`config.mk`:
```
export PLATFORM = ihp-sg13g2
export DESIGN_NAME = mul_sequencer
export DESIGN_NICKNAME = d
export VERILOG_FILES = /design/src/rtl/mul_sequencer_pkg.sv /design/src/rtl/mul_seq_dp.sv /design/src/rtl/mul_sequencer.sv
export SDC_FILE = /design/constraint.sdc
export NUM_CORES = 1
export LEC_CHECK = 0
export ABC_AREA = 0
export BUFFER_PORTS_ARGS = -buffer_cell sg13g2_buf_4
export CAP_MARGIN = 20
export CORE_AREA = 30 30 214 236
export DETAILED_ROUTE_END_ITERATION = 10
export DIE_AREA = 0 0 244 266
export HOLD_SLACK_MARGIN = 0.15
export PLACE_DENSITY = 0.63
export SYNTH_ARGS = -nofsm -noshare
export SYNTH_HDL_FRONTEND = slang
export SYNTH_SLANG_ARGS = --single-unit
```
`constraint.sdc`:
```
create_clock -name clk -period 3.95 [get_ports clk]
set_input_delay 1.185 -clock clk [delete_from_list [all_inputs] [get_ports clk]]
set_output_delay 1.185 -clock clk [all_outputs]
set_load 0.02 [all_outputs]
```
`src/rtl/mul_sequencer_pkg.sv`:
```
// Shared defines for the multiply sequencer: FSM state encoding and default operand width.
package mul_sequencer_pkg;

  localparam int unsigned MUL_WIDTH = 32;

  typedef enum logic [1:0] {
    S_IDLE = 2'd0,
    S_RUN  = 2'd1,
    S_DONE = 2'd2
  } mul_state_e;

endpackage

```
`src/rtl/mul_seq_dp.sv`:
```
// Shift-add datapath: multiplicand/multiplier/accumulator registers plus the
// registered result and {N, Z} flags, sequenced by load/step/commit strobes.
module mul_seq_dp
  import mul_sequencer_pkg::*;
#(
  parameter int unsigned WIDTH = MUL_WIDTH
) (
  input  logic             clk,
  input  logic             rst,
  input  logic             load,
  input  logic             step,
  input  logic             commit,
  input  logic [WIDTH-1:0] a,
  input  logic [WIDTH-1:0] b,
  output logic [WIDTH-1:0] result,
  output logic [1:0]       flags
);

  logic [WIDTH-1:0] mcand_q, mcand_d;
  logic [WIDTH-1:0] mult_q, mult_d;
  logic [WIDTH-1:0] acc_q, acc_d;
  logic [WIDTH-1:0] result_q, result_d;
  logic [1:0]       flags_q, flags_d;
  logic [WIDTH-1:0] acc_sum;

  // Carry out of the MSB is dropped: only the low WIDTH product bits are kept.
  always_comb begin
    acc_sum = acc_q + (mult_q[0] ? mcand_q : '0);
  end

  always_comb begin
    mcand_d  = mcand_q;
    mult_d   = mult_q;
    acc_d    = acc_q;
    result_d = result_q;
    flags_d  = flags_q;
    if (load) begin
      mcand_d = a;
      mult_d  = b;
      acc_d   = '0;
    end else if (step) begin
      acc_d   = acc_sum;
      mcand_d = mcand_q << 1;
      mult_d  = mult_q >> 1;
    end
    // Commit coincides with the last step, so the final sum bypasses acc_q.
    if (commit) begin
      result_d = acc_sum;
      flags_d  = {acc_sum[WIDTH-1], (acc_sum == '0)};
    end
  end

  always_ff @(posedge clk or posedge rst) begin
    if (rst) begin
      mcand_q  <= '0;
      mult_q   <= '0;
      acc_q    <= '0;
      result_q <= '0;
      flags_q  <= 2'b01;
    end else begin
      mcand_q  <= mcand_d;
      mult_q   <= mult_d;
      acc_q    <= acc_d;
      result_q <= result_d;
      flags_q  <= flags_d;
    end
  end

  assign result = result_q;
  assign flags  = flags_q;

endmodule

```
`src/rtl/mul_sequencer.sv`:
```
// Iterative shift-add multiplier for the multicycle core: fixed WIDTH+1 cycle
// latency, low WIDTH product bits and {N, Z} flags held until the next accept.
module mul_sequencer
  import mul_sequencer_pkg::*;
#(
  parameter int unsigned WIDTH = MUL_WIDTH
) (
  input  logic             clk,
  input  logic             reset,
  input  logic             start,
  input  logic             flush,
  input  logic [WIDTH-1:0] a,
  input  logic [WIDTH-1:0] b,
  output logic             busy,
  output logic             done,
  output logic [WIDTH-1:0] result,
  output logic [1:0]       flags
);

  localparam int unsigned CW = (WIDTH > 1) ? $clog2(WIDTH) : 1;
  localparam logic [CW-1:0] LAST = CW'(WIDTH - 1);

  mul_state_e    state_q, state_d;
  logic [CW-1:0] count_q, count_d;
  logic          load, step, commit;

  always_comb begin
    state_d = state_q;
    count_d = count_q;
    load    = 1'b0;
    step    = 1'b0;
    commit  = 1'b0;
    unique case (state_q)
      S_IDLE, S_DONE: begin
        if (start) begin
          load    = 1'b1;
          count_d = '0;
          state_d = S_RUN;
        end else begin
          state_d = S_IDLE;
        end
      end
      S_RUN: begin
        step    = 1'b1;
        count_d = count_q + CW'(1);
        if (count_q == LAST) begin
          commit  = 1'b1;
          state_d = S_DONE;
        end
      end
      default: state_d = S_IDLE;
    endcase
    // Flush overrides everything, including a same-cycle start or final commit.
    if (flush) begin
      state_d = S_IDLE;
      load    = 1'b0;
      step    = 1'b0;
      commit  = 1'b0;
    end
  end

  always_ff @(posedge clk or posedge reset) begin
    if (reset) begin
      state_q <= S_IDLE;
      count_q <= '0;
    end else begin
      state_q <= state_d;
      count_q <= count_d;
    end
  end

  assign busy = (state_q == S_RUN);
  assign done = (state_q == S_DONE);

  mul_seq_dp #(
    .WIDTH(WIDTH)
  ) u_dp (
    .clk    (clk),
    .rst    (reset),
    .load   (load),
    .step   (step),
    .commit (commit),
    .a      (a),
    .b      (b),
    .result (result),
    .flags  (flags)
  );

endmodule

```
==> summary.txt, run 1 <==
status = finished with violations
failing checks = max-fanout violations
critical-path maximum fanout = 8
Syn-to-layout area delta = 18.00%
Synth Instances = 1168
sw power = 0.001808 W
die height = 266 um
share of layout cells above drive strength 1 = 12.34%
Filler Cells Inserted = 2182
Slew @ Worst Pin = 0.3941 ns
H-tree Lvls = 5
DR WL/cell = 27.76 um
WP data required = 4.20 ns
# resized after CTS = 0
CTS sink count = 136
XOR/XNOR share of the synthesized area = 5.732%
IO Count = 104
unrepaired setup endpoints after global routing = no
combinational share of power = 29.3%
final hold violation count = 0
final slew viol count = 0
Final nets = 1391
syn nets = 1236
fmax = 338.6 MHz
hold buffers post-CTS = 0
GRT Resource Usage Total = 7.534%
Seq/Total Area, Yosys = 41.11%
PortBufs = 103
Tmin final = 2.953 ns
ANT nets after route = 0
first-pass GRT wire length = 57050 um
count leader, synth = o21ai_1
Core ar. = 37430 um2
Pwr per Cell Area = 307.9 nW/um2
Die ar. = 64900 um2
Yosys reg bits = 136
clock slew at reported path FFs = 0.03 ns
residual DRC count = 0
Die W = 244 um
slowest CP cell = a221oi_1
DRT iter0 DRCs = 435
Compound-Gate Fraction of Synth Area = 21.46%
initial antenna violation count = 0
Sw Ratio = 30.70%
worst path cell trace = buf_1 -> buf_1 -> buf_1 -> o21ai_1 -> nand3_1 -> and3_1 -> a221oi_1 -> o21ai_1 -> a21oi_2 -> buf_1 -> a221oi_1 -> a22oi_1 -> nor4_1 -> o21ai_1 -> mux2_1 -> xor2_1 -> a22oi_1
Vias = 8580
Antenna Cells = 0
Vias/cell = 6.456
Synth cell types = 34
root buf cell = buf_8
Simple-Gate Fraction of Synth Area = 21.45%
tap cells = 0
1st-pass router iterations = 8
area leader, netlist = dfrbpq_1
multiplexer area fraction after synthesis = 0.7837%
Initial Utilization = 43.31%
buffer count from post-CTS setup fixing = 0
number of global-route vias before repair = 8610
Flop pwr share = 41.5%
peak supply drop = 19.80 mV
Worst Clk Skew = 0.02148 ns
kind of critical path = register to register
largest family of logic cells by synthesized area = compound AO/OA/AOI/OAI gates
FF/Latch Area = 6662 um2
Worst Path Arrival = 3.20 ns
crit start category = register
Final setup viols = 0
gp weighted congestion = 0.5214
worst skew pair latency = 0.38 ns
Final Instance Count excl. Fillers = 1329
Critical Path End Type = register
CP top delay family = compound AO/OA/AOI/OAI gates
final critical-path share of the clock period = 74.76%
slew margin rel. = 84.28%
top-area cell type share of the netlist area = 41.11%
Placed Instances = 1272
TritonCTS clock tree = done
Post-DP HPWL = 28990 um
global route total overflow = 0
cell internal pwr = 0.004079 W
commonest cells in the netlist = o21ai_1 (187), dfrbpq_1 (136), nand2_1 (124), inv_1 (101), a22oi_1 (90)
maxcap violations = 0
row count = 54
CTS Buf Count = 49
Crit path largest cell delay = 0.37 ns
Max clock buf depth = 3
Multi-input gate area = 8014 um2
Sum Neg Setup Slack = 0 ns
Synth Flop Type = dfrbpq_1
Hold WC Path Type = register to register
largest net degree at the start of global routing = 17
ranking of synthesized cells by area = dfrbpq_1 (41%), o21ai_1 (10%), a22oi_1 (6.0%)
Worst Path Buf+Inv = 4
Mapped Area = 16210 um2
Ys Warns = 1
drt total wl = 36900 um
most frequent CP cell = buf_1
Clk network pwr share = 29.2%
P_leak = 1261 nW
Mean Syn Cell Area = 13.88 um2
max-fanout violation count = 1
## power groups by stage
stage | Combinational [W] | Sequential, W | Clock (W)
after floorplan | 0.00147 | 0.00228 | 0
after global placement | 0.00169 | 0.00245 | 0
after detailed placement | 0.00171 | 0.00245 | 0
after CTS | 0.00172 | 0.00244 | 0.00174
after global routing | 0.00192 | 0.00247 | 0.00181
final | 0.00173 | 0.00244 | 0.00172
## flip-flops by register name, summed over array words and instances, names as in the netlist
register / count
u_dp.mcand_q: 32
u_dp.acc_q: 32
u_dp.mult_q: 32
state_q: 2
u_dp.flags: 2
count_q: 5
u_dp.result: 31
## cell usage in the layout (no fill, tap or decap), types with 17 or more instances in the layout
cell      count
o21ai_1     187
dfrbpq_1    136
nand2_1     124
buf_1       117
inv_1       109
buf_4       103
a22oi_1      90
nand2b_1     67
nor2_1       59
xnor2_1      48
a21oi_1      36
buf_8        33
nand3_1      28
nor3_1       27
a221oi_1     17
## worst paths after layout
check	from	end	slack (ns)	cells past startpoint
setup reg to reg	u_dp.mult_q[0]	u_dp.flags[0]	1.0	17
hold / removal	u_dp.result[16]	u_dp.result[16]	0.28	2
min in group asynchronous	reset	u_dp.mult_q[29]	1.16	2
hold reg to reg	u_dp.result[16]	u_dp.result[16]	0.28	2
setup / recovery	u_dp.mult_q[0]	u_dp.flags[0]	1.0	17
max in group asynchronous	reset	u_dp.mcand_q[11]	1.96	6
## kinds of logic (layout without fill, tap and decap cells)
family	after synthesis	after routing
xor gates and xnor gates	64	64
and+or+nand+nor	395	395
buffers and inverters	218	379
AOI/OAI and AO/OA	348	348
muxes	7	7
DFF	136	136
## area by class of cell
class,instances,share of cell area [%]
repair buffers,221,12.30
inverters,101,2.874
clock buffers,49,7.864
flip-flops and latches,136,34.83
clock inverters,8,0.2277
multi-input cells,814,41.90
## tightest hold or removal path, delay by kind of cell (launching register included)
| family | cells | cell delay (ns) |
|---|---|---|
| flops | 1 | 0.17 |
| compound gates | 1 | 0.04 |
| simple gates | 1 | 0.04 |
## stage by stage
step	util [%]	hold WS, ns	power, W	worst slack, ns	instance area [um2]
global route	51.11	0.2969	0.006202	0.7917	19130
detailed placement	46.97	0.2771	0.004160	0.7687	17580
floorplan	-	0.2624	0.003751	0.2347	16210
finish	51.11	0.2812	0.005889	0.9969	19130
global placement	46.97	0.2736	0.004137	0.8918	17580
CTS	51.11	0.2845	0.005897	1.024	19130
## layer usage
layer	wire length [um]	vias up	track usage (%)
Metal5	32	-	0
Metal3	16170	199	11.84
Metal2	19550	3961	19.03
Metal4	1140	5	0
Metal1	-	4415	-
Note: power is estimated with default switching activity, not from simulation.
==> run 2: changes to the inputs <==
==> constraint.sdc (replaced) <==
create_clock -name clk -period 2.9 [get_ports clk]
set_input_delay 0.87 -clock clk [delete_from_list [all_inputs] [get_ports clk]]
set_output_delay 0.87 -clock clk [all_outputs]
set_load 0.02 [all_outputs]
==> run 2 against run 1 <==
Compared with the run above: the run still ends with max-fanout violations unresolved; critical path depth down 1; die area is the same; first-iteration DRC count grew 15%; non-clock buffer count is 15 higher; fmax is 11% higher; sequential share of layout area is 0.30 points lower; combinational power is 39% higher; cell count increased by 1.1%; total power rose by 37%; critical path type unchanged; highest routed layer is now Metal4.
==> summary.txt, run 2 (synthesized netlist as in run 1, its figures left out) <==
1st-pass router iterations = 5
Final setup viols = 0
Antenna Cells = 0
post-layout util = 51.56%
slew margin rel. = 87.25%
share of layout cells above drive strength 1 = 13.84%
Vias = 8582
leading cell type in the layout, fill and taps excluded = o21ai_1
clock slew at reported path FFs = 0.03 ns
crit start category = register
gp weighted congestion = 0.5184
Die ar. = 64900 um2
global route total overflow = 0
Design Power = 0.008090 W
Max clock buf depth = 3
P_leak = 1240 nW
slowest CP cell = nand4_1
Worst Clk Skew = 0.01311 ns
Slew @ Worst Pin = 0.3196 ns
max-fanout violation count = 1
CTS sink count = 136
Worst Path Arrival = 2.91 ns
Tmin final = 2.666 ns
DRT iter0 DRCs = 500
most frequent cells in the layout = o21ai_1 (187), dfrbpq_1 (136), nand2_1 (124)
fmax = 375.1 MHz
CP top delay family = simple AND/OR/NAND/NOR gates
die height = 266 um
Crit path largest cell delay = 0.29 ns
worst skew pair latency = 0.38 ns
Vias/cell = 6.385
initial antenna violation count = 0
Placed Instances = 1281
hold buffers post-CTS = 0
DR WL/cell = 27.41 um
Flop pwr share = 41.2%
final critical-path share of the clock period = 91.93%
Initial Utilization = 43.31%
status = finished with violations
final hold violation count = 0
Sw Ratio = 30.82%
Final Instance Count excl. Fillers = 1344
Final nets = 1406
root buf cell = buf_8
Metal2 Wirelength = 19460 um
ANT nets after route = 0
Critical Path End Type = register
maxcap violations = 0
Die W = 244 um
residual DRC count = 0
Filler Cells Inserted = 2250
row count = 54
failing checks = max-fanout violations
number of global-route vias before repair = 8543
PortBufs = 103
worst path cell trace = inv_2 -> buf_2 -> or4_1 -> and3_1 -> nor4_2 -> buf_2 -> nor2_2 -> xnor2_1 -> buf_2 -> nand4_1 -> nor4_2 -> nand4_1 -> nor4_2 -> nand4_1 -> nor4_2 -> a22oi_1
kind of critical path = register to register
critical-path maximum fanout = 8
IO Count = 104
H-tree Lvls = 5
WP data required = 3.14 ns
sw power = 0.002493 W
Hold WC Path Type = register to register
Core ar. = 37430 um2
first-pass GRT wire length = 56630 um
Post-DP HPWL = 28680 um
tap cells = 0
CTS Buf Count = 49
final slew viol count = 0
peak supply drop = 12.55 mV
most frequent CP cell = nor4_2
Pwr per Cell Area = 419.3 nW/um2
Metal3 wire length = 16170 um
cell internal pwr = 0.005596 W
biggest regs = u_dp.acc_q: 32 flops, u_dp.mcand_q: 32 flops, u_dp.mult_q: 32 flops
TritonCTS clock tree = done
largest net degree at the start of global routing = 17
Detail Route Metal4 WL = 1204 um
Syn-to-layout area delta = 19.04%
drt total wl = 36830 um
Clk network pwr share = 29.0%
combinational share of power = 29.8%
GRT Resource Usage Total = 7.506%
Worst Path Buf+Inv = 4
## run 2: path summary, 6_finish.rpt
check	from	end	slack (ns)	cells past startpoint
setup / recovery	u_dp.mult_q[0]	u_dp.flags[0]	0.23	16
hold / removal	u_dp.result[18]	u_dp.result[18]	0.28	2
setup reg to reg	u_dp.mult_q[0]	u_dp.flags[0]	0.23	16
hold reg to reg	u_dp.result[18]	u_dp.result[18]	0.28	2
max in group asynchronous	reset	u_dp.result[9]	1.46	5
min in group asynchronous	reset	u_dp.acc_q[28]	0.92	3
## run 2: cell type report
type	count	area, um2	area share [%]
multi-input cells	814	8040	41.66
clock buffers	49	1504	7.795
flip-flops and latches	136	6662	34.53
inverters	101	553.4	2.868
repair buffers	236	2493	12.92
clock inverters	8	43.55	0.2257
## run 2: power groups by stage
| stage | clock [W] | combinational (W) | sequential [W] |
|---|---|---|---|
| final | 0.00235 | 0.00241 | 0.00333 |
| after global routing | 0.00246 | 0.00267 | 0.00338 |
| after CTS | 0.00237 | 0.00236 | 0.00333 |
| after detailed placement | 0 | 0.00234 | 0.00334 |
| after global placement | 0 | 0.00232 | 0.00334 |
| after floorplan | 0 | 0.00200 | 0.00310 |
## run 2: per-layer routing
layer   share of wire (%)  global-route usage [%]
Metal2                 53                   18.80
Metal3                 44                   11.82
Metal4                3.3                  0.1281
Metal5                  0                       0
## run 2: tightest hold or removal path: cells and delay by family (launching register included)
kind / cells / cell delay (ns)
AO/OA/AOI/OAI: 1 / 0.04
flip-flops: 1 / 0.17
AND/OR/NAND/NOR: 1 / 0.04
## run 2: metrics by stage
step	hold WS, ns	TNS, ns	cell area [um2]	setup WS (ns)
after detailed placement	0.2755	0	17670	0.03856
after global placement	0.2721	0	17670	0.06329
after global routing	0.3003	-0.01298	19300	-0.01298
after CTS	0.2858	0	19220	0.002536
final	0.2820	0	19300	0.2341
after floorplan	0.2624	0	16210	0.5530
## run 2: what timing repair did
| item | 4_1_cts | 5_1_grt |
|---|---|---|
| resized for setup | 0 | 7 |
| hold endpoints to repair | 0 | 0 |
| endpoints found under the setup margin | 0 | 3 |
| setup buffers | 0 | 6 |
